File: src/rtl/cthulhu_pkg.sv
// Shared definitions for the party manager: register codes, status layout and status bit indices.
package cthulhu_pkg;

  localparam logic [3:0] REG_MAX_HP   = 4'h1;
  localparam logic [3:0] REG_CUR_HP   = 4'h2;
  localparam logic [3:0] REG_MAX_SAN  = 4'h3;
  localparam logic [3:0] REG_CUR_SAN  = 4'h4;
  localparam logic [3:0] REG_DAMAGE   = 4'h5;
  localparam logic [3:0] REG_HEAL     = 4'h6;
  localparam logic [3:0] REG_HORROR   = 4'h7;
  localparam logic [3:0] REG_EXPOSE   = 4'h8;
  localparam logic [3:0] REG_STATUS   = 4'hC;
  localparam logic [3:0] REG_IRQ_PEND = 4'hD;

  localparam int ST_DEAD      = 0;
  localparam int ST_WOUNDED   = 1;
  localparam int ST_HEALTHY   = 2;
  localparam int ST_MAD       = 3;
  localparam int ST_GOING_MAD = 4;
  localparam int ST_SANE      = 5;

  // Packed MSB-first, so dead lands on bit 0 and sane on bit 5.
  typedef struct packed {
    logic sane;
    logic going_mad;
    logic mad;
    logic healthy;
    logic wounded;
    logic dead;
  } status_st;

endpackage

File: src/rtl/cthulhu_party_manager_if.sv
// Register bus with read-data handshake between a host (master) and the party manager (slave).
interface cthulhu_party_manager_if #(
   parameter int ADDR_W = 12,
   parameter int STAT_W = 8
);
   logic [ADDR_W-1:0] addr;
   logic              write_en;
   logic              valid;
   logic              ready;
   logic [STAT_W-1:0] data_w;
   logic              rready;
   logic              rvalid;
   logic [STAT_W-1:0] data_r;

   modport master (
      output addr, write_en, valid, data_w, rready,
      input  ready, rvalid, data_r
   );

   modport slave (
      input  addr, write_en, valid, data_w, rready,
      output ready, rvalid, data_r
   );
endinterface

File: src/rtl/cthulhu_char_core.sv
// One investigator: saturating life/sanity arithmetic, exposure drain and registered status.
// Optional sticky event flag under CTHULHU_EVENT_IRQ_EN.
module cthulhu_char_core
   import cthulhu_pkg::*;
#(
   parameter int STAT_W       = 8,
   parameter int DRAIN_PERIOD = 16
) (
   input  logic              clk,
   input  logic              rst_n,
   input  logic              wr_en,
   input  logic [3:0]        wr_code,
   input  logic [STAT_W-1:0] wr_data,
   output logic [STAT_W-1:0] max_hp,
   output logic [STAT_W-1:0] cur_hp,
   output logic [STAT_W-1:0] max_san,
   output logic [STAT_W-1:0] cur_san,
   output logic              expose,
   output status_st          status
`ifdef CTHULHU_EVENT_IRQ_EN
   ,
   output logic              irq_flag
`endif
);

   localparam int CNT_W = $clog2(DRAIN_PERIOD);

   typedef struct packed {
      logic [STAT_W-1:0] max;
      logic [STAT_W-1:0] cur;
   } stat_t;

   stat_t            hp_q, hp_d, san_q, san_d;
   logic             expose_q, expose_d;
   logic [CNT_W-1:0] cnt_q, cnt_d;
   status_st         status_q, status_d;
   logic [STAT_W:0]  heal_sum;
   logic [5:0]       st_bits;
   logic             tick, san_wr;

   always_comb begin
      // NOTE: every output of this block gets a default first so no path leaves one unassigned (no latches).
      hp_d     = hp_q;
      san_d    = san_q;
      expose_d = expose_q;
      cnt_d    = '0;
      tick     = 1'b0;
      heal_sum = {1'b0, hp_q.cur} + {1'b0, wr_data};
      san_wr   = wr_en && (wr_code == REG_MAX_SAN || wr_code == REG_CUR_SAN ||
                           wr_code == REG_HORROR);

      if (expose_q && san_q.cur != '0) begin
         if (cnt_q == CNT_W'(DRAIN_PERIOD - 1)) tick = 1'b1;
         else                                  cnt_d = cnt_q + 1'b1;
      end
      // A host sanity write on the tick edge wins; the decrement is dropped.
      if (tick && !san_wr) san_d.cur = san_q.cur - 1'b1;

      if (wr_en) begin
         case (wr_code)
            REG_MAX_HP: begin
               hp_d.max = wr_data;
               if (hp_q.cur > wr_data) hp_d.cur = wr_data;
            end
            REG_CUR_HP:  hp_d.cur = (wr_data > hp_q.max) ? hp_q.max : wr_data;
            REG_MAX_SAN: begin
               san_d.max = wr_data;
               san_d.cur = (san_q.cur > wr_data) ? wr_data : san_q.cur;
            end
            REG_CUR_SAN: san_d.cur = (wr_data > san_q.max) ? san_q.max : wr_data;
            REG_DAMAGE:  hp_d.cur  = (hp_q.cur > wr_data) ? hp_q.cur - wr_data : '0;
            REG_HORROR:  san_d.cur = (san_q.cur > wr_data) ? san_q.cur - wr_data : '0;
            REG_HEAL: begin
               if (hp_q.cur != '0)
                  hp_d.cur = (heal_sum > {1'b0, hp_q.max}) ? hp_q.max : heal_sum[STAT_W-1:0];
            end
            REG_EXPOSE:  expose_d = wr_data[0];
            default: ;
         endcase
      end
   end

   always_comb begin
      st_bits               = '0;
      st_bits[ST_DEAD]      = (hp_q.cur == '0);
      st_bits[ST_WOUNDED]   = !st_bits[ST_DEAD] && (hp_q.cur < (hp_q.max >> 1));
      st_bits[ST_HEALTHY]   = !st_bits[ST_DEAD] && !st_bits[ST_WOUNDED];
      st_bits[ST_MAD]       = (san_q.cur == '0);
      st_bits[ST_GOING_MAD] = !st_bits[ST_MAD] && (san_q.cur <= (san_q.max >> 1));
      st_bits[ST_SANE]      = !st_bits[ST_MAD] && !st_bits[ST_GOING_MAD];
      status_d              = status_st'(st_bits);
   end

   // NOTE: all state is reset here; these are a handful of flops, not a memory array.
   always_ff @(posedge clk or negedge rst_n) begin
      if (!rst_n) begin
         hp_q     <= '0;
         san_q    <= '0;
         expose_q <= 1'b0;
         cnt_q    <= '0;
         status_q <= '0;
      end else begin
         // NOTE: non-blocking so every register samples pre-edge values.
         hp_q     <= hp_d;
         san_q    <= san_d;
         expose_q <= expose_d;
         cnt_q    <= cnt_d;
         status_q <= status_d;
      end
   end

`ifdef CTHULHU_EVENT_IRQ_EN
   logic prev_dead_q, prev_mad_q, flag_q, rise, clr;

   assign rise = (status_q[ST_DEAD] && !prev_dead_q) || (status_q[ST_MAD] && !prev_mad_q);
   assign clr  = wr_en && (wr_code == REG_IRQ_PEND) && wr_data[0];

   always_ff @(posedge clk or negedge rst_n) begin
      if (!rst_n) begin
         prev_dead_q <= 1'b0;
         prev_mad_q  <= 1'b0;
         flag_q      <= 1'b0;
      end else begin
         prev_dead_q <= status_q[ST_DEAD];
         prev_mad_q  <= status_q[ST_MAD];
         flag_q      <= rise ? 1'b1 : (clr ? 1'b0 : flag_q);
      end
   end

   assign irq_flag = flag_q;
`endif

   assign max_hp  = hp_q.max;
   assign cur_hp  = hp_q.cur;
   assign max_san = san_q.max;
   assign cur_san = san_q.cur;
   assign expose  = expose_q;
   assign status  = status_q;

endmodule

File: src/rtl/cthulhu_party_manager.sv
// Party manager top: address decode, read mux and read-data handshake over NUM_CHAR character cores.
// Optional irq output and IRQ_PEND register under CTHULHU_EVENT_IRQ_EN.
module cthulhu_party_manager
   import cthulhu_pkg::*;
#(
   parameter int NUM_CHAR     = 4,
   parameter int STAT_W       = 8,
   parameter int ADDR_W       = 12,
   parameter int DRAIN_PERIOD = 16
) (
   input logic clk,
   input logic rst_n,
   cthulhu_party_manager_if.slave bus
`ifdef CTHULHU_EVENT_IRQ_EN
   ,
   output logic irq
`endif
);

   logic [3:0]        code;
   logic [7:0]        idx;
   logic              accept;
   logic [STAT_W-1:0] rd_val;
   logic              rvalid_q;
   logic [STAT_W-1:0] data_r_q;

   logic [STAT_W-1:0] max_hp  [NUM_CHAR];
   logic [STAT_W-1:0] cur_hp  [NUM_CHAR];
   logic [STAT_W-1:0] max_san [NUM_CHAR];
   logic [STAT_W-1:0] cur_san [NUM_CHAR];
   logic              expose  [NUM_CHAR];
   status_st          status  [NUM_CHAR];
`ifdef CTHULHU_EVENT_IRQ_EN
   logic [NUM_CHAR-1:0] flags;
   assign irq = |flags;
`endif

   assign code      = bus.addr[11:8];
   assign idx       = bus.addr[7:0];
   assign bus.ready = !rvalid_q || bus.rready;
   assign accept    = bus.valid && bus.ready;

   for (genvar g = 0; g < NUM_CHAR; g++) begin : g_char
      cthulhu_char_core #(
         .STAT_W       (STAT_W),
         .DRAIN_PERIOD (DRAIN_PERIOD)
      ) u_core (
         .clk      (clk),
         .rst_n    (rst_n),
         .wr_en    (accept && bus.write_en && (idx == 8'(g))),
         .wr_code  (code),
         .wr_data  (bus.data_w),
         .max_hp   (max_hp[g]),
         .cur_hp   (cur_hp[g]),
         .max_san  (max_san[g]),
         .cur_san  (cur_san[g]),
         .expose   (expose[g]),
         .status   (status[g])
`ifdef CTHULHU_EVENT_IRQ_EN
         ,
         .irq_flag (flags[g])
`endif
      );
   end

   // Out-of-range indices match no core and fall through to zero.
   always_comb begin
      rd_val = '0;
      for (int i = 0; i < NUM_CHAR; i++) begin
         if (idx == 8'(i)) begin
            case (code)
               REG_MAX_HP:   rd_val = max_hp[i];
               REG_CUR_HP:   rd_val = cur_hp[i];
               REG_MAX_SAN:  rd_val = max_san[i];
               REG_CUR_SAN:  rd_val = cur_san[i];
               REG_EXPOSE:   rd_val = STAT_W'(expose[i]);
               REG_STATUS:   rd_val = STAT_W'(status[i]);
`ifdef CTHULHU_EVENT_IRQ_EN
               REG_IRQ_PEND: rd_val = STAT_W'(flags[i]);
`endif
               default:      rd_val = '0;
            endcase
         end
      end
   end

   always_ff @(posedge clk or negedge rst_n) begin
      if (!rst_n) begin
         rvalid_q <= 1'b0;
         data_r_q <= '0;
      end else if (accept && !bus.write_en) begin
         rvalid_q <= 1'b1;
         data_r_q <= rd_val;
      end else if (rvalid_q && bus.rready) begin
         rvalid_q <= 1'b0;
      end
   end

   assign bus.rvalid = rvalid_q;
   assign bus.data_r = data_r_q;

endmodule

File: src/flat_wrapper.sv
// flat-port wrapper written by rule: the top's interface ports become plain ports
module cthulhu_party_manager_flat import cthulhu_pkg::*;
#(
   parameter int NUM_CHAR     = 4,
   parameter int STAT_W       = 8,
   parameter int ADDR_W       = 12,
   parameter int DRAIN_PERIOD = 16
)
  (clk, rst_n, bus_addr, bus_write_en, bus_valid, bus_data_w, bus_rready, bus_ready, bus_rvalid, bus_data_r);
  cthulhu_party_manager_if #(.ADDR_W(ADDR_W), .STAT_W(STAT_W)) bus_i ();
  input logic clk;
  input logic rst_n;
  input wire logic [$bits(bus_i.addr)-1:0] bus_addr;
  input wire logic [$bits(bus_i.write_en)-1:0] bus_write_en;
  input wire logic [$bits(bus_i.valid)-1:0] bus_valid;
  input wire logic [$bits(bus_i.data_w)-1:0] bus_data_w;
  input wire logic [$bits(bus_i.rready)-1:0] bus_rready;
  output wire logic [$bits(bus_i.ready)-1:0] bus_ready;
  output wire logic [$bits(bus_i.rvalid)-1:0] bus_rvalid;
  output wire logic [$bits(bus_i.data_r)-1:0] bus_data_r;
  assign bus_i.addr = bus_addr;
  assign bus_i.write_en = bus_write_en;
  assign bus_i.valid = bus_valid;
  assign bus_i.data_w = bus_data_w;
  assign bus_i.rready = bus_rready;
  assign bus_ready = bus_i.ready;
  assign bus_rvalid = bus_i.rvalid;
  assign bus_data_r = bus_i.data_r;
  cthulhu_party_manager #(.NUM_CHAR(NUM_CHAR), .STAT_W(STAT_W), .ADDR_W(ADDR_W), .DRAIN_PERIOD(DRAIN_PERIOD)) u_core (.clk(clk), .rst_n(rst_n), .bus(bus_i));
endmodule
File: config.mk
export PLATFORM = asap7
export DESIGN_NAME = cthulhu_party_manager_flat
export DESIGN_NICKNAME = d
export VERILOG_FILES = /design/src/rtl/cthulhu_pkg.sv /design/src/rtl/cthulhu_party_manager_if.sv /design/src/rtl/cthulhu_char_core.sv /design/src/rtl/cthulhu_party_manager.sv /design/src/flat_wrapper.sv
export SDC_FILE = /design/constraint.sdc
export NUM_CORES = 1
export LEC_CHECK = 0
export ABC_AREA = 1
export BUFFER_PORTS_ARGS = -buffer_cell BUFx2_ASAP7_75t_R
export CORE_ASPECT_RATIO = 1.75
export CORE_MARGIN = 0.75
export CORE_UTILIZATION = 65
export CORNER = WC
export CTS_CLUSTER_DIAMETER = 5
export DETAILED_ROUTE_END_ITERATION = 12
export GPL_TIMING_DRIVEN = 0
export MAX_ROUTING_LAYER = M5
export PLACE_DENSITY = 0.84
export SYNTH_ARGS = -nofsm -noshare
export SYNTH_HDL_FRONTEND = slang
export SYNTH_SLANG_ARGS = --single-unit
File: constraint.sdc
# times in ps, capacitances in fF
create_clock -name clk -period 2550 [get_ports clk]
set_input_delay 255 -clock clk [delete_from_list [all_inputs] [get_ports clk]]
set_output_delay 255 -clock clk [all_outputs]
set_load 1 [all_outputs]
File: asap7_excerpts/config.mk
# Some lines of asap7/config.mk
# The design's config.mk overrides what is set with ?=.
export DONT_USE_CELLS          = *x1p*_ASAP7* *xp*_ASAP7*
export DONT_USE_CELLS          += SDF* ICG*
export MIN_ROUTING_LAYER       ?= M2
export MIN_CLK_ROUTING_LAYER   ?= M4
export MAX_ROUTING_LAYER       ?= M7
File: asap7_excerpts/tech.lef
# Some lines of asap7/lef/asap7_tech_1x_201209.lef
LAYER M2
  TYPE ROUTING ;
  DIRECTION HORIZONTAL ;
  WIDTH 0.018 ;
  PITCH 0.045 0.036 ;
END M2
LAYER M3
  TYPE ROUTING ;
  DIRECTION VERTICAL ;
  PITCH 0.036 ;
  WIDTH 0.018 ;
END M3
LAYER M4
  TYPE ROUTING ;
  DIRECTION HORIZONTAL ;
  PITCH 0.048 ;
  WIDTH 0.024 ;
END M4
LAYER M5
  TYPE ROUTING ;
  DIRECTION VERTICAL ;
  PITCH 0.048 ;
  WIDTH 0.024 ;
END M5
LAYER M6
  TYPE ROUTING ;
  DIRECTION HORIZONTAL ;
  PITCH 0.064 ;
  WIDTH 0.032 ;
END M6
LAYER M7
  TYPE ROUTING ;
  DIRECTION VERTICAL ;
  PITCH 0.064 ;
  WIDTH 0.032 ;
  TYPE ROUTING ;
  DIRECTION VERTICAL ;
END M7
# Some lines of asap7/lef/asap7sc7p5t_28_R_1x_220121a.lef
SITE asap7sc7p5t
  CLASS CORE ;
  SIZE 0.054 BY 0.270 ;
END asap7sc7p5t
File: asap7_excerpts/setRC.tcl
# Some lines of asap7/setRC.tcl
# Resistance in kohm and capacitance in fF, per um of wire. Final timing uses extracted values instead.
set_layer_rc -layer M2 -resistance 4.62311E-02 -capacitance 1.84542E-01
set_layer_rc -layer M3 -resistance 3.63251E-02 -capacitance 1.53955E-01
set_layer_rc -layer M4 -resistance 2.03083E-02 -capacitance 1.89434E-01
set_layer_rc -layer M5 -resistance 1.93005E-02 -capacitance 1.71593E-01
set_layer_rc -layer M6 -resistance 1.18619E-02 -capacitance 1.76146E-01
set_layer_rc -layer M7 -resistance 1.25311E-02 -capacitance 1.47030E-01
set_wire_rc -signal -resistance 3.23151E-02 -capacitance 1.73323E-01
set_wire_rc -clock -resistance 5.13971E-02 -capacitance 1.44549E-01
File: asap7_excerpts/cells.lib
/* Excerpt of the cell library that the flow read, with its values unchanged. Cells: for some kinds
   of gate, the type with the most total area after synthesis of the first run. Some cells of the
   worst setup path after synthesis of the first run are included. Some of that path's arcs have
   their delay table, in full. Where several tables fit an arc's edges, the slowest sets its delay;
   tables that set no delay on this path are left out. Further tables are examples, with their first
   few index points only. All files have the units and conditions of the first. Other cells,
   attributes and tables are omitted. */
/* asap7/lib/NLDM/asap7sc7p5t_AO_RVT_SS_nldm_211120.lib.gz */
library (asap7sc7p5t_AO_RVT_SS_nldm_211120) {
  delay_model : table_lookup;
  capacitive_load_unit (1,ff);
  leakage_power_unit : "1pW";
  time_unit : "1ps";
  voltage_unit : "1V";
  input_threshold_pct_fall : 50;
  input_threshold_pct_rise : 50;
  nom_temperature : 100;
  nom_voltage : 0.63;
  output_threshold_pct_fall : 50;
  output_threshold_pct_rise : 50;
  slew_lower_threshold_pct_fall : 10;
  slew_lower_threshold_pct_rise : 10;
  slew_upper_threshold_pct_fall : 90;
  slew_upper_threshold_pct_rise : 90;
  operating_conditions (PVT_0P63V_100C) {
    process : 1;
    temperature : 100;
    voltage : 0.63;
  }
  cell (AOI21x1_ASAP7_75t_R) {
    area : 0.11664;
    leakage_power () {
      value : 1808.77;
    }
    pin (Y) {
      direction : output;
      function : "(!A1 * !B) + (!A2 * !B)";
    }
    pin (A1) {
      direction : input;
      capacitance : 1.02945;
      rise_capacitance : 1.02081;
      fall_capacitance : 1.02945;
    }
    pin (A2) {
      direction : input;
      capacitance : 0.885352;
      rise_capacitance : 0.885352;
      fall_capacitance : 0.883103;
    }
    pin (B) {
      direction : input;
      capacitance : 1.06635;
      rise_capacitance : 1.06635;
      fall_capacitance : 1.06424;
    }
  }
}
/* asap7/lib/NLDM/asap7sc7p5t_INVBUF_RVT_SS_nldm_220122.lib.gz */
library (asap7sc7p5t_INVBUF_RVT_SS_nldm_211120) {
  lu_table_template (delay_template_7x7_x1) {
    variable_1 : input_net_transition;
    variable_2 : total_output_net_capacitance;
  }
  cell (BUFx2_ASAP7_75t_R) {
    area : 0.0729;
    pin (Y) {
      direction : output;
      function : "A";
      timing () {
        related_pin : "A";
        timing_sense : positive_unate;
        timing_type : combinational;
        cell_rise (delay_template_7x7_x1) {
          index_1 ("5, 10, 20, 40, 80, 160, 320");
          index_2 ("1.44, 2.88, 5.76, 11.52, 23.04, 46.08, 92.16");
          values ( \
            "24.4071, 29.7048, 39.3654, 58.0474, 95.0163, 168.819, 316.285", \
            "26.3042, 31.6256, 41.1868, 59.9505, 96.839, 170.67, 318.201", \
            "29.897, 35.1704, 44.8399, 63.53, 100.531, 174.337, 321.807", \
            "36.702, 41.9959, 51.6744, 70.2806, 107.291, 181.112, 328.579", \
            "46.8935, 52.3365, 62.1418, 80.8792, 117.768, 191.583, 339.081", \
            "60.9308, 66.7068, 76.5867, 95.437, 132.318, 205.994, 353.48", \
            "79.8397, 86.3696, 96.8407, 115.442, 152.355, 226.391, 373.977" \
          );
        }
      }
    }
    pin (A) {
      direction : input;
      capacitance : 0.5065;
      rise_capacitance : 0.5065;
      fall_capacitance : 0.506375;
    }
  }
}
/* asap7/lib/NLDM/asap7sc7p5t_OA_RVT_SS_nldm_211120.lib.gz */
library (asap7sc7p5t_OA_RVT_SS_nldm_211120) {
  lu_table_template (delay_template_7x7_x1) {
    variable_1 : input_net_transition;
    variable_2 : total_output_net_capacitance;
  }
  cell (OAI21x1_ASAP7_75t_R) {
    area : 0.11664;
    pin (Y) {
      direction : output;
      function : "(!A1 * !A2) + (!B)";
      timing () {
        related_pin : "B";
        timing_sense : negative_unate;
        timing_type : combinational;
        when : "(!A1 * A2)";
        cell_rise (delay_template_7x7_x1) {
          index_1 ("5, 10, 20, 40, 80, 160, 320");
          index_2 ("0.72, 1.44, 2.88, 5.76, 11.52, 23.04, 46.08");
          values ( \
            "8.19309, 10.6471, 15.4318, 24.8415, 43.4322, 80.3532, 154.138", \
            "10.0021, 12.4443, 17.2734, 26.6699, 45.2691, 82.1106, 155.905", \
            "13.127, 16.0985, 20.9088, 30.3401, 48.9148, 85.7386, 159.617", \
            "17.3281, 21.4782, 27.9025, 37.7898, 56.5249, 93.3597, 166.807", \
            "22.5273, 28.4069, 37.5461, 51.2348, 71.7405, 108.416, 181.954", \
            "29.4795, 37.3772, 49.853, 68.9782, 97.3954, 139.059, 212.137", \
            "37.8437, 48.1842, 65.2948, 91.8773, 131.752, 189.849, 273.82" \
          );
        }
      }
    }
    pin (A1) {
      direction : input;
      capacitance : 1.02824;
      rise_capacitance : 1.02824;
      fall_capacitance : 1.01848;
    }
    pin (A2) {
      direction : input;
      capacitance : 0.874367;
      rise_capacitance : 0.874367;
      fall_capacitance : 0.872499;
    }
    pin (B) {
      direction : input;
      capacitance : 1.16756;
      rise_capacitance : 1.16664;
      fall_capacitance : 1.16756;
    }
  }
}
/* asap7/lib/NLDM/asap7sc7p5t_SEQ_RVT_SS_nldm_220123.lib */
library (asap7sc7p5t_SEQ_RVT_SS_nldm_220123) {
  power_lut_template (passive_power_template_7x1) {
    variable_1 : input_transition_time;
  }
  cell (DFFASRHQNx1_ASAP7_75t_R) {
    area : 0.37908;
    leakage_power () {
      value : 4004.39;
    }
    pin (QN) {
      direction : output;
      function : "IQN";
    }
    pin (CLK) {
      direction : input;
      capacitance : 0.433982;
      rise_capacitance : 0.433982;
      fall_capacitance : 0.433396;
      internal_power () {
        when : "(!D * !RESETN * !SETN * !QN)";
        rise_power (passive_power_template_7x1) {
          index_1 ("5, 10");
          values ( \
            "0.212268, 0.210696" \
          );
        }
      }
    }
    pin (D) {
      direction : input;
      capacitance : 0.527811;
      rise_capacitance : 0.527811;
      fall_capacitance : 0.521693;
    }
    pin (RESETN) {
      direction : input;
      capacitance : 0.704025;
      rise_capacitance : 0.704025;
      fall_capacitance : 0.701066;
    }
    pin (SETN) {
      direction : input;
      capacitance : 1.02641;
      rise_capacitance : 1.02641;
      fall_capacitance : 1.0259;
    }
    ff (IQN,IQNN) {
      clear : "!SETN";
      clocked_on : "CLK";
      next_state : "!D";
      preset : "!RESETN";
    }
  }
}
/* asap7/lib/NLDM/asap7sc7p5t_SIMPLE_RVT_SS_nldm_211120.lib.gz */
library (asap7sc7p5t_SIMPLE_RVT_SS_nldm_211120) {
  lu_table_template (delay_template_7x7_x1) {
    variable_1 : input_net_transition;
    variable_2 : total_output_net_capacitance;
  }
  cell (NAND2x1_ASAP7_75t_R) {
    area : 0.08748;
    leakage_power () {
      value : 1019.9;
    }
    pin (Y) {
      direction : output;
      function : "(!A) + (!B)";
    }
    pin (A) {
      direction : input;
      capacitance : 0.924899;
      rise_capacitance : 0.924899;
      fall_capacitance : 0.89242;
    }
    pin (B) {
      direction : input;
      capacitance : 0.924444;
      rise_capacitance : 0.924352;
      fall_capacitance : 0.924444;
    }
  }
  cell (NAND3x2_ASAP7_75t_R) {
    area : 0.2916;
    pin (Y) {
      direction : output;
      function : "(!A) + (!B) + (!C)";
      timing () {
        related_pin : "A";
        timing_sense : negative_unate;
        timing_type : combinational;
        cell_rise (delay_template_7x7_x1) {
          index_1 ("5, 10, 20, 40, 80, 160, 320");
          index_2 ("1.44, 2.88, 5.76, 11.52, 23.04, 46.08, 92.16");
          values ( \
            "14.7658, 19.8207, 29.4168, 48.1363, 85.3119, 159.378, 307.325", \
            "16.3265, 21.3297, 31.0477, 49.9714, 87.1385, 161.23, 309.278", \
            "19.7738, 24.8414, 34.5665, 53.5123, 90.7622, 164.885, 312.935", \
            "25.8889, 31.8932, 41.5357, 60.6683, 97.7947, 171.843, 319.918", \
            "34.4696, 42.4846, 55.3543, 75.2218, 112.222, 186.773, 335.021", \
            "46.7966, 57.3327, 75.1192, 102.187, 142.762, 216.295, 364.994", \
            "64.8891, 79.4314, 103.264, 140.042, 195.833, 277.966, 425.766" \
          );
        }
      }
    }
    pin (A) {
      direction : input;
      capacitance : 2.46724;
      rise_capacitance : 2.46419;
      fall_capacitance : 2.46724;
    }
    pin (B) {
      direction : input;
      capacitance : 2.40927;
      rise_capacitance : 2.40927;
      fall_capacitance : 2.32231;
    }
    pin (C) {
      direction : input;
      capacitance : 2.20627;
      rise_capacitance : 2.20627;
      fall_capacitance : 2.10353;
    }
  }
  cell (NOR2x1_ASAP7_75t_R) {
    area : 0.08748;
    leakage_power () {
      value : 1352.53;
    }
    pin (Y) {
      direction : output;
      function : "(!A * !B)";
    }
    pin (A) {
      direction : input;
      capacitance : 0.940205;
      rise_capacitance : 0.913092;
      fall_capacitance : 0.940205;
    }
    pin (B) {
      direction : input;
      capacitance : 0.955654;
      rise_capacitance : 0.955654;
      fall_capacitance : 0.953931;
    }
  }
}
# The excerpt's cells in the synthesized netlist of the first run

Instances and area:

| library cell     | number | area (um^2) |
|---|---|---|
| DFFASRHQNx1      | 181    | 68.613 |
| NOR2x1           | 280    | 24.494 |
| NAND2x1          | 264    | 23.095 |
| AOI21x1          | 176    | 20.529 |
| OAI21x1          | 136    | 15.863 |
| BUFx2            | 152    | 11.081 |
| NAND3x2          | 1      | 0.292 |
| other types (42) | 1475   | 144.736 |
| all cells        | 2665   | 308.702 |

# Worst setup path after synthesis of the first run, arc by arc

Ideal clock, no wire load.

Kind: input port to flip-flop
Input arrival: 255.0 ps

Arcs:

| library cell | arc    | edges      | slew at the input (ps) | fanout | load (fF) | cell delay (ps) | arrival at the output (ps) |
|---|---|---|---|---|---|---|---|
| BUFx3        | A->Y   | rise->rise | 0.0                    | 10     | 9.66      | 38.9            | 293.9 |
| BUFx2        | A->Y   | rise->rise | 51.5                   | 10     | 6.77      | 57.9            | 351.8 |
| BUFx2        | A->Y   | rise->rise | 53.8                   | 10     | 5.82      | 55.5            | 407.3 |
| BUFx2        | A->Y   | rise->rise | 47.2                   | 10     | 5.12      | 51.4            | 458.7 |
| BUFx2        | A->Y   | rise->rise | 42.4                   | 10     | 7.47      | 57.8            | 516.5 |
| NAND2x1      | A->Y   | rise->fall | 58.4                   | 1      | 1.84      | 27.6            | 544.1 |
| FAx1         | B->CON | fall->rise | 36.5                   | 2      | 1.46      | 50.1            | 594.2 |
| MAJx2        | C->Y   | rise->rise | 85.5                   | 1      | 0.89      | 49.9            | 644.0 |
| AOI21x1      | A2->Y  | rise->fall | 18.0                   | 2      | 1.72      | 18.7            | 662.8 |
| OAI21x1      | A2->Y  | fall->rise | 38.7                   | 5      | 4.54      | 48.1            | 710.8 |
| NAND2x1      | B->Y   | rise->fall | 76.9                   | 2      | 1.91      | 32.5            | 743.3 |
| AOI21x1      | A2->Y  | fall->rise | 37.5                   | 2      | 2.18      | 32.5            | 775.8 |
| INVx2        | A->Y   | rise->fall | 45.3                   | 1      | 1.17      | 16.7            | 792.5 |
| OAI21x1      | B->Y   | fall->rise | 16.8                   | 2      | 2.87      | 19.7            | 812.2 |
| NOR2x2       | A->Y   | rise->fall | 53.8                   | 2      | 3.50      | 33.7            | 845.9 |
| NAND3x2      | A->Y   | fall->rise | 34.2                   | 8      | 9.00      | 50.3            | 896.1 |
| OAI21x1      | B->Y   | rise->fall | 84.3                   | 7      | 6.18      | 62.3            | 958.5 |
| AOI21x1      | A2->Y  | fall->rise | 76.3                   | 1      | 0.92      | 29.6            | 988.1 |
| NAND2x1      | B->Y   | rise->fall | 36.3                   | 1      | 0.88      | 18.0            | 1006.1 |
| AOI21x1      | A2->Y  | fall->rise | 19.6                   | 1      | 0.53      | 17.4            | 1023.5 |

Data arrival time: 1023.5 ps
Data required time: 2512.7 ps
Path slack: 1489.2 ps

==> results of run 1 <==
==> tightest hold or removal path, delay by kind of cell (launching register included) <==
kind	cells	cell delay, ps
simple gates	2	40
flops	1	87
==> per-stage QoR <==
step	worst slack (ps)	cells	hold slack [ps]
floorplan	1489	2845	97.73
global placement	1242	3090	101.6
detailed placement	1235	3092	104.1
CTS	1349	3124	104.1
global route	1315	3124	109.5
finish	1304	3124	104.4
==> cells by family after synthesis <==
kind of cell | share of synthesized area [%]
compound gates | 30.46
xor+xnor | 6.607
fa+ha+maj | 3.717
buf+inv | 9.654
flops | 22.23
other cells | 0.01417
simple gates | 27.32
==> power groups by stage <==
| stage | clock [mW] | sequential (mW) | combinational [mW] |
|---|---|---|---|
| finish | 0.0735 | 0.0492 | 0.0467 |
| CTS | 0.0731 | 0.0492 | 0.0454 |
| global route | 0.0752 | 0.0492 | 0.0475 |
| detailed placement | 0 | 0.0502 | 0.0453 |
| global placement | 0 | 0.0506 | 0.0443 |
| floorplan | 0 | 0.0501 | 0.0361 |
==> final timing paths <==
| path | from | endpoint | slack (ps) | cells after the start |
|---|---|---|---|---|
| worst max-delay path | bus_data_w[1] | u_core.g_char[2].u_core.cur_hp[3] | 1304 | 20 |
| worst min-delay path | u_core.g_char[1].u_core.cnt_q[1] | u_core.g_char[1].u_core.cnt_q[1] | 104 | 2 |
| worst max register to register | u_core.g_char[2].u_core.cur_hp[2] | u_core.g_char[2].u_core.cur_hp[3] | 1626 | 17 |
| worst min register to register | u_core.g_char[1].u_core.cnt_q[1] | u_core.g_char[1].u_core.cnt_q[1] | 104 | 2 |
| max in group asynchronous | rst_n | u_core.g_char[3].u_core.max_hp[6] | 2236 | 2 |
| min in group asynchronous | rst_n | u_core.g_char[0].u_core.cnt_q[2] | 149 | 1 |
==> flip-flops by register name, indices dropped and copies added (netlist names) <==
name	cells
u_core.g_char.u_core.cnt_q	16
u_core.g_char.u_core.max_hp	32
u_core.g_char.u_core.max_san	32
u_core.bus.data_r	8
u_core.g_char.u_core.status	24
u_core.bus.rvalid	1
u_core.g_char.u_core.expose	4
u_core.g_char.u_core.cur_hp	32
u_core.g_char.u_core.cur_san	32
==> metal layers <==
metal  vias to the layer above  share of wire, %  GRT usage, %
M1                        9111                 -             -
M2                       14340                24         40.99
M3                        2910                53         48.18
M4                         598                15         4.469
M5                           0               8.1         10.27
M6                           0                 0             -
M7                           -                 0             -
==> final cells by class <==
cell class              count  share of cell area, %
multi-input cells        1949                  63.01
flip-flops and latches    181                  20.56
inverters                 361                  4.841
plain buffers             173                  4.090
tie cells                 181                  2.373
clock buffers              22                  1.888
well taps                 212                  1.853
repair buffers             35                  1.014
clock inverters            10                 0.3714
==> cells in the final DEF, fill, tap and decap left out, types with 8 or more instances in the layout <==
| master | netlist | routed |
|---|---|---|
| AO22x1 | 35 | 35 |
| AND5x1 | 8 | 8 |
| DFFASRHQNx1 | 181 | 181 |
| AO221x1 | 26 | 26 |
| XNOR2x2 | 28 | 28 |
| NAND2x1 | 264 | 264 |
| MAJx2 | 33 | 33 |
| OA211x2 | 20 | 20 |
| AOI21x1 | 176 | 176 |
| OAI22x1 | 17 | 17 |
| AOI22x1 | 32 | 32 |
| AND4x1 | 15 | 15 |
| XOR2x2 | 97 | 97 |
| AO32x1 | 47 | 47 |
| AND3x1 | 91 | 91 |
| INVx2 | 13 | 13 |
| OAI21x1 | 136 | 136 |
| NAND3x1 | 23 | 23 |
| BUFx3 | 11 | 11 |
| AND2x2 | 119 | 119 |
| AO21x1 | 211 | 211 |
| NOR2x1 | 280 | 280 |
| AOI211x1 | 9 | 9 |
| OR4x1 | 11 | 11 |
| OA21x2 | 127 | 127 |
| OR2x2 | 10 | 10 |
| TIEHIx1 | 1 | 181 |
| INVx1 | 343 | 343 |
| BUFx2 | 152 | 184 |
| NOR3x1 | 15 | 15 |
| FAx1 | 35 | 35 |
| BUFx16f | 0 | 16 |
| OR3x1 | 57 | 57 |
==> reports/results.txt, run 1 <==
multi-input logic area = 210.2 um2
Sw Ratio = 34.44%
Root Driver = BUFx8
commonest cells in the synthesized netlist = 343 x INVx1, 280 x NOR2x1, 264 x NAND2x1, 211 x AO21x1, 181 x DFFASRHQNx1
status = complete, no violations
Routed WL = 9.848 mm
Sequential Power Share = 29.0%
TritonCTS clock tree = built
crit-path leading delay family = buffers and inverters
DR DRC count = 0
Gate Count Post-Synth = 2,665
Hold-fix buffers, CTS = 0
DRT Pass-1 Iters = 6
min Tclk post-route = 1246 ps
Critical Path RT = 2625 ps
Bufs on Longest Clock Path = 2
Comb pwr share = 27.6%
Critical Setup Path Class = in -> reg
endpoints failing hold = 0
routed length on M2 = 2.342 mm
post-layout util = 71.02%
Clock Latency Late Sink = 122 ps
share of cells above drive strength 1 = 24.28%
Finished Cell Area = 333.7 um2
predominant post-synthesis flop cell = DFFASRHQNx1
Max Cap Viol = 0
Total GRT Usage = 27.92%
Post-CTS Setup Bufs = 0
die height = 30.33 um
P&R area growth vs syn = 8.091%
global-route wire length before repair = 14.16 mm
Clock Skews = 10.87 ps
slew at the pin closest to its max-slew limit = 222.8 ps
CP Cell Sequence = BUFx2 -> BUFx2 -> BUFx2 -> BUFx2 -> OR3x1 -> OA211x2 -> BUFx2 -> MAJx2 -> MAJx2 -> FAx1 -> INVx1 -> FAx1 -> INVx1 -> FAx1 -> OA21x2 -> OR2x2 -> AND3x1 -> BUFx2 -> NOR2x1 -> AOI21x1
asr flop ratio synth = 100.0%
Pleak = 3910 nW
type of the tightest min-delay check = reg -> reg
post-synthesis cell type count = 49
Peak VDD IR = 0.0005562 V
Startpoint Class = input port
Final #Nets = 2,959
# setup viols final = 0
FF+latch count, synth = 181
Rel. slew slack = 30.38%
Vias/cell = 8.631
vias in the first global route = 23,850
Synth area leaders = DFFASRHQNx1 22%, NOR2x1 7.9%, NAND2x1 7.5%
PortBufs = 33
Placement Rows = 106
H-Tree Depth = 4
top-area cell type share of the netlist area = 22.23%
register area = 68.61 um2
fin crit share = 48.86%
dpl cell area = 326.1 um2
Slew Viols, Final = 0
Internal = 107.1 uW
PwrDens = 507.7 nW/um2
RSZ-0062 raised after global routing = no
I/O pin cnt = 35
Starting Density = 65.71%
DRC violation total after the first TritonRoute iteration = 752
cell mode on critical path = BUFx2
Mapped Area = 308.7 um2
drt wl/cell = 3.152 um
sequential fraction of the synthesis area = 22.23%
n_diodes = 0
DR vias = 26,960
CTS buffer count = 17
post-DP HPWL = 7.678 mm
setup_tns = 0 ps
# resized after CTS = 0
Crit path largest cell delay = 91 ps
largest area contributor in the netlist = DFFASRHQNx1
Buffers & Inverters on Critical Path = 8
Max Fclk = 802.6 MHz
Tot Pwr = 169.4 uW
gp weighted congestion = 0.8033
Overflow after GRT = 0
Max FO, Critical Path = 10
Detail Route M4 WL = 1.503 mm
CP endpoint kind = flip-flop
most frequent cell after synthesis = INVx1
Yosys warnings = 1
total length of routed M3 wires = 5.208 mm
die area = 545.1 um2
Routed Antenna Nets = 0
mean post-synth cell area = 0.1158 um2
Arr. time, crit path = 1321 ps
clk sinks = 181
die width = 17.97 um
largest net degree at the start of global routing = 75
P_sw = 58.34 uW
clock-pin slew on the worst setup and hold paths = 20 ps
Clock power frac = 43.4%
Slowest cell on crit path = BUFx2
Fillers = 2,558
Core ar. = 469.8 um2
Power figures use the tool's default switching activity.
==> run 2: changes to the inputs <==
- ABC_AREA: 1 -> 0
- CORE_UTILIZATION: 65 -> 58
- PLACE_DENSITY: 0.84 -> 0.8
- clock period: 2550 -> 1120 ps (I/O delays scaled with it)
==> reports/results.txt, run 2 <==
vias in the first global route = 22,010 (-7.7%)
Root Driver = BUFx8
Max FO, Critical Path = 19 (+9)
type of the tightest min-delay check = in -> async
most frequent cell after synthesis = AO21x1
die width = 18.29 um (+1.8%)
die height = 30.88 um (+1.8%)
top-area cell type share of the netlist area = 23.98% (+1.7 points)
Pleak = 3721 nW (-4.8%)
Critical Setup Path Class = in -> reg
PwrDens = 1653 nW/um2 (+230%)
gp weighted congestion = 0.8307 (+3.4%)
Clock Latency Late Sink = 126 ps (+4 ps)
n_diodes = 0 (unchanged)
most common cell after layout, fill and taps aside = BUFx2
total length of routed M3 wires = 5.012 mm (-3.8%)
Routed Antenna Nets = 0 (unchanged)
post-synthesis cell type count = 53 (+8.2%)
Bufs on Longest Clock Path = 2 (unchanged)
setup_tns = 0 ps (unchanged)
Rel. slew slack = 28.11% (-2.3 points)
Startpoint Class = input port
DR DRC count = 0 (unchanged)
P&R area growth vs syn = 8.666%
Fillers = 2,571 (+0.51%)
Final #Nets = 2,530 (-14%)
H-Tree Depth = 4 (unchanged)
capturing point of the worst reg2reg path = u_core.g_char[0].u_core.cur_hp[5]
Core ar. = 488.1 um2 (+3.9%)
DRC violation total after the first TritonRoute iteration = 833 (+11%)
mean post-synth cell area = 0.1279 um2 (+10%)
Peak VDD IR = 0.001309 V (+140%)
Total GRT Usage = 26.41% (-1.5 points)
clk sinks = 181 (unchanged)
RSZ-0062 raised after global routing = no
Max Cap Viol = 0 (unchanged)
# setup viols final = 0 (unchanged)
r2r setup slk = 179 ps (-1447 ps)
fin crit share = 99.30%
min Tclk post-route = 1112 ps
asr flop ratio synth = 100.0% (unchanged)
routed length on M2 = 2.398 mm (+2.4%)
multi-input logic area = 191.2 um2 (-9.0%)
CP endpoint kind = flip-flop
RR Startpoint = u_core.g_char[0].u_core.cur_hp[0]
Overflow after GRT = 0 (unchanged)
share of cells above drive strength 1 = 37.53% (+13 points)
drt wl/cell = 3.586 um (+14%)
Slew Viols, Final = 0 (unchanged)
DRT Pass-1 Iters = 5 (-1)
largest area contributor in the netlist = DFFASRHQNx1
PortBufs = 31 (-6.1%)
post-DP HPWL = 7.325 mm (-4.6%)
register area = 68.61 um2 (unchanged)
slew at the pin closest to its max-slew limit = 230.0 ps (+7.263 ps)
FF-to-FF path depth = 20 (+3)
Detail Route M4 WL = 1.396 mm (-7.1%)
predominant post-synthesis flop cell = DFFASRHQNx1
CTS buffer count = 17 (unchanged)
global-route wire length before repair = 13.68 mm (-3.4%)
Placement Rows = 108 (+1.9%)
Synth area leaders = DFFASRHQNx1 24%, AO21x1 6.4%, MAJx2 5.8%
sequential fraction of the synthesis area = 23.98% (+1.7 points)
Mapped Area = 286.2 um2 (-7.3%)
Max Fclk = 899.1 MHz
Yosys warnings = 1 (unchanged)
TritonCTS clock tree = built
Clock Skews = 13.97 ps (+3.095 ps)
Routed WL = 9.671 mm (-1.8%)
Starting Density = 58.63% (-7.1 points)
DR vias = 25,200 (-6.5%)
Critical Path RT = 1197 ps (-1428 ps)
die area = 564.9 um2 (+3.6%)
Arr. time, crit path = 1189 ps (-132 ps)
I/O pin cnt = 35 (unchanged)
most frequent cells in the layout = 209 x BUFx2, 208 x AO21x1, 181 x DFFASRHQNx1, 181 x TIEHIx1, 168 x INVx1
Gate Count Post-Synth = 2,238 (-16%)
Vias/cell = 9.345 (+8.3%)
endpoints failing hold = 0 (unchanged)
clock-pin slew on the worst setup and hold paths = 22 ps (+2 ps)
Min Hold Slack = 23.01 ps (-81.42 ps)
commonest cells in the synthesized netlist = 208 x AO21x1, 187 x BUFx2, 181 x DFFASRHQNx1, 168 x INVx1, 166 x NAND2x1
FF+latch count, synth = 181 (unchanged)
largest net degree at the start of global routing = 67 (-11%)
status = complete, no violations
run 2: cell types whose count changed after synthesis, moves of 31 or more:
cell / delta
BUFx2: +35
AO221x1: +49
OR2x2: +31
OA211x2: +63
XNOR2x2: +47
INVx1: -175
AOI21x1: -139
NAND2x1: -98
OA21x2: -56
XOR2x2: -33
MAJx2: +93
NOR2x1: -154
OAI21x1: -102
run 2: final cells by class:
type,instances,area share [%]
buffer,227,6.161
clock buffer,20,1.852
clock inverter,10,0.2954
inverter,173,2.480
multi-input combinational,1654,61.49
sequential,181,22.06
tap,216,2.025
tie,181,2.546
timing repair buffer,35,1.088
run 2: worst max path at each step:
| stage | to | from | depth (start not counted) |
|---|---|---|---|
| 6_report | u_core.g_char[0].u_core.cur_hp[5] | bus_data_w[0] | 26 |
| 5_1_grt | u_core.g_char[0].u_core.cur_hp[5] | bus_data_w[0] | 26 |
| 4_1_cts | u_core.g_char[0].u_core.cur_hp[5] | bus_data_w[0] | 26 |
| 3_5_place_dp | u_core.g_char[0].u_core.cur_hp[5] | bus_data_w[0] | 27 |
| 3_3_place_gp | u_core.g_char[0].u_core.cur_hp[5] | bus_data_w[0] | 27 |
| 2_1_floorplan | u_core.g_char[0].u_core.cur_hp[5] | bus_data_w[0] | 26 |
run 2: cells by family (layout without fill, tap and decap cells):
logic type | count (synthesis) | after routing | share of synthesized area, %
buffers and inverters | 402 | 465 | 9.191
adder cells (fa/ha/maj) | 161 | 161 | 8.274
other | 1 | 181 | 0.01528
flip-flops | 181 | 181 | 23.98
AO/OA/AOI/OAI | 711 | 711 | 29.88
XOR/XNOR | 144 | 144 | 8.096
AND/OR/NAND/NOR | 638 | 638 | 20.57
run 2: per-layer routing:
layer | track usage (%) | vias up | part of all wire, %
M2 | 37.24 | 13500 | 25
M5 | 10.99 | 0 | 8.9
M6 | - | 0 | 0
M1 | - | 8164 | -
M3 | 45.31 | 2892 | 52
M7 | - | - | 0
M4 | 5.045 | 649 | 14
run 2: power breakdown:
group	total [mW]	switching, mW	internal (mW)
logic	0.199	0.104	0.0920
registers	0.159	0.0124	0.146
clock network	0.157	0.0662	0.0902
total	0.514	0.182	0.328
run 2: critical path: stages:
cell and delay, ps:
BUFx2 38, BUFx6f 46, BUFx6f 46, BUFx4f 51
BUFx12f 42, BUFx6f 41, BUFx12f 43, AND2x2 41
FAx1 34, INVx1 30, MAJx2 48, MAJx2 51
MAJx2 47, MAJx2 47, FAx1 38, INVx1 35
FAx1 39, OA21x2 49, NAND2x1 13, AO221x1 45
BUFx3 41, BUFx4f 45, AND2x2 40, OR3x1 46
OA22x2 42, OAI21x1 12
run 2: repair_timing:
item	in CTS	in global routing
endpoints found under the setup margin	24	11
gates resized for setup	7	5
setup buffers	1	0
hold endpoints to repair	0	2
hold buffers	0	1
run 2: metrics by stage:
stage	cells	area (um2)	total power, mW	util [%]	setup slack [ps]
floorplan	2418	294.4	0.3212	-	4.768
global placement	2665	303.0	0.3524	62.06	-191.8
detailed placement	2667	303.9	0.3543	62.26	-195.0
CTS	2697	310.8	0.5089	63.66	2.057
global route	2697	311.0	0.5238	63.71	2.109
finish	2697	311.0	0.5140	63.71	7.827
==> run 3: changes to the inputs <==
- CORE_UTILIZATION: 58 -> 65
- PLACE_DENSITY: 0.8 -> 0.84
- clock period: 1120 -> 1325 ps (I/O delays scaled with it)
==> reports/results.txt, run 3 (synthesis results as in run 2) <==
global-route wire length before repair = 13.52 mm (-1.1%)
slew at the pin closest to its max-slew limit = 227.2 ps (-2.811 ps)
I/O pin cnt = 35 (unchanged)
CTS buffer count = 17 (unchanged)
Placement Rows = 102 (-5.6%)
routed length on M2 = 2.261 mm (-5.7%)
status = complete, no violations
most frequent cells in the layout = 215 x BUFx2, 208 x AO21x1, 181 x DFFASRHQNx1, 181 x TIEHIx1, 168 x INVx1
Core ar. = 435.7 um2 (-11%)
CP Capture Point = u_core.g_char[0].u_core.cur_hp[5]
P_sw = 156.9 uW (-14%)
Max FO, Critical Path = 19 (unchanged)
Finished Cell Area = 310.7 um2 (about the same)
Final #Nets = 2,529 (-0.040%)
Critical Path RT = 1402 ps (+205 ps)
Max Cap Viol = 0 (unchanged)
Clock Latency Late Sink = 123 ps (-3 ps)
Place WS = -181.2 ps (+13.81 ps)
type of the tightest min-delay check = in -> async
DRC violation total after the first TritonRoute iteration = 1,035 (+24%)
clk sinks = 181 (unchanged)
fin crit share = 99.89%
gp weighted congestion = 0.8505 (+2.4%)
PwrDens = 1416 nW/um2 (-14%)
total length of routed M3 wires = 4.961 mm (-1.0%)
min Tclk post-route = 1324 ps
dpl cell area = 303.2 um2 (-0.23%)
drt wl/cell = 3.568 um (-0.50%)
Internal = 279.4 uW (-15%)
Detail Route M4 WL = 1.537 mm (+10%)
Sw Ratio = 35.65% (+0.16 points)
Critical path origin = bus_data_w[0]
die width = 17.36 um (-5.1%)
Peak VDD IR = 0.001254 V (-4.2%)
Tot Pwr = 439.9 uW (-14%)
Routed Antenna Nets = 0 (unchanged)
Vias/cell = 9.474 (+1.4%)
Routed WL = 9.583 mm (-0.91%)
most common cell after layout, fill and taps aside = BUFx2
Overflow after GRT = 0 (unchanged)
Critical Setup Path Class = in -> reg
RSZ-0062 raised after global routing = no
Sequential Power Share = 30.4% (-0.4 points)
DR DRC count = 0 (unchanged)
Slew Viols, Final = 0 (unchanged)
clock-pin slew on the worst setup and hold paths = 21 ps (about the same)
Total GRT Usage = 28.89% (+2.5 points)
setup slack after layout = 1.426 ps (-6.401 ps)
H-Tree Depth = 4 (unchanged)
Comb pwr share = 38.3% (-0.4 points)
Max Fclk = 755.5 MHz
Startpoint Class = input port
RR Startpoint = u_core.g_char[0].u_core.cur_hp[0]
vias in the first global route = 22,080 (+0.30%)
Min Hold Slack = 21.75 ps (-1.257 ps)
# setup viols final = 0 (unchanged)
Pleak = 3708 nW (-0.33%)
DRT Pass-1 Iters = 5 (unchanged)
DR vias = 25,450 (+0.97%)
r2r setup slk = 335 ps (+157 ps)
Root Driver = BUFx8
share of cells above drive strength 1 = 37.55% (about the same)
Starting Density = 65.68% (+7.1 points)
Bufs on Longest Clock Path = 2 (unchanged)
largest net degree at the start of global routing = 65 (-3.0%)
Fillers = 2,330 (-9.4%)
Clock Skews = 10.72 ps (-3.250 ps)
top sig layer = M5
n_diodes = 0 (unchanged)
die height = 29.26 um (-5.3%)
post-DP HPWL = 7.173 mm (-2.1%)
CP endpoint kind = flip-flop
P&R area growth vs syn = 8.574% (about the same)
FF-to-FF path depth = 20 (unchanged)
capturing point of the worst reg2reg path = u_core.g_char[0].u_core.cur_hp[5]
PortBufs = 31 (unchanged)
Rel. slew slack = 28.99% (+0.88 points)
die area = 507.9 um2 (-10%)
endpoints failing hold = 0 (unchanged)
Clock power frac = 31.3% (+0.8 points)
Arr. time, crit path = 1401 ps (+212 ps)
TritonCTS clock tree = built
-- run 3: timing repair --
| action | CTS | global route |
|---|---|---|
| hold endpoints to repair | 0 | 0 |
| setup buffers | 0 | 0 |
| setup endpoints to repair | 17 | 3 |
| hold buffers | 0 | 0 |
| resized for setup | 3 | 3 |
| pin swaps | 0 | 0 |
-- run 3: layer usage --
layer | vias to the layer above | track usage, %
M6 | 0 | -
M3 | 3032 | 49.68
M1 | 8165 | -
M2 | 13610 | 41.39
M5 | 0 | 11.15
M4 | 644 | 5.552
M7 | - | -
-- run 3: how the worst min path moves through the flow --
| stage | end | slack [ps] |
|---|---|---|
| floorplan | u_core.bus.data_r[0] | 81 |
| global placement | u_core.bus.data_r[0] | 84 |
| detailed placement | u_core.bus.data_r[0] | 86 |
| CTS | u_core.g_char[0].u_core.cnt_q[2] | 28 |
| global route | u_core.g_char[0].u_core.cnt_q[2] | 25 |
| finish | u_core.g_char[0].u_core.cnt_q[2] | 22 |
-- run 3: layout make-up --
cell class,instances,area (um2),area share (%)
clock inverters,11,1.531,0.4927
well taps,204,5.949,1.915
repair buffers,33,3.237,1.042
clock buffers,21,5.934,1.910
multi-input cells,1654,191.2,61.54
inverters,173,7.713,2.482
tie cells,181,7.917,2.548
plain buffers,228,18.60,5.988
flip-flops and latches,181,68.61,22.08
-- run 3: critical path, stage by stage --
cell,delay [ps]
BUFx2,38
BUFx3,62
BUFx3,67
BUFx3,62
BUFx2,73
BUFx4f,64
BUFx5,72
AND2x2,51
FAx1,35
INVx1,41
MAJx2,50
MAJx2,50
MAJx2,48
MAJx2,49
FAx1,42
INVx1,39
FAx1,44
OA21x2,51
NAND2x1,14
AO221x1,43
BUFx2,47
BUFx2,60
AND2x2,46
OR3x1,45
OA22x2,42
OAI21x1,12
-- run 3: metrics by stage --
stage,TNS (ps),std cells,utilization (%)
global placement,-3279,2653,69.37
floorplan,0,2418,-
finish,0,2686,71.31
global route,0,2686,71.31
CTS,0,2686,71.30
detailed placement,-3432,2655,69.59
-- run 3: power by group through the flow --
stage / logic, mW / clock network, mW / registers [mW]
detailed placement: 0.164 / 0 / 0.136
global placement: 0.161 / 0 / 0.137
CTS: 0.164 / 0.137 / 0.134
floorplan: 0.138 / 0 / 0.134
finish: 0.168 / 0.138 / 0.134
global route: 0.172 / 0.141 / 0.135
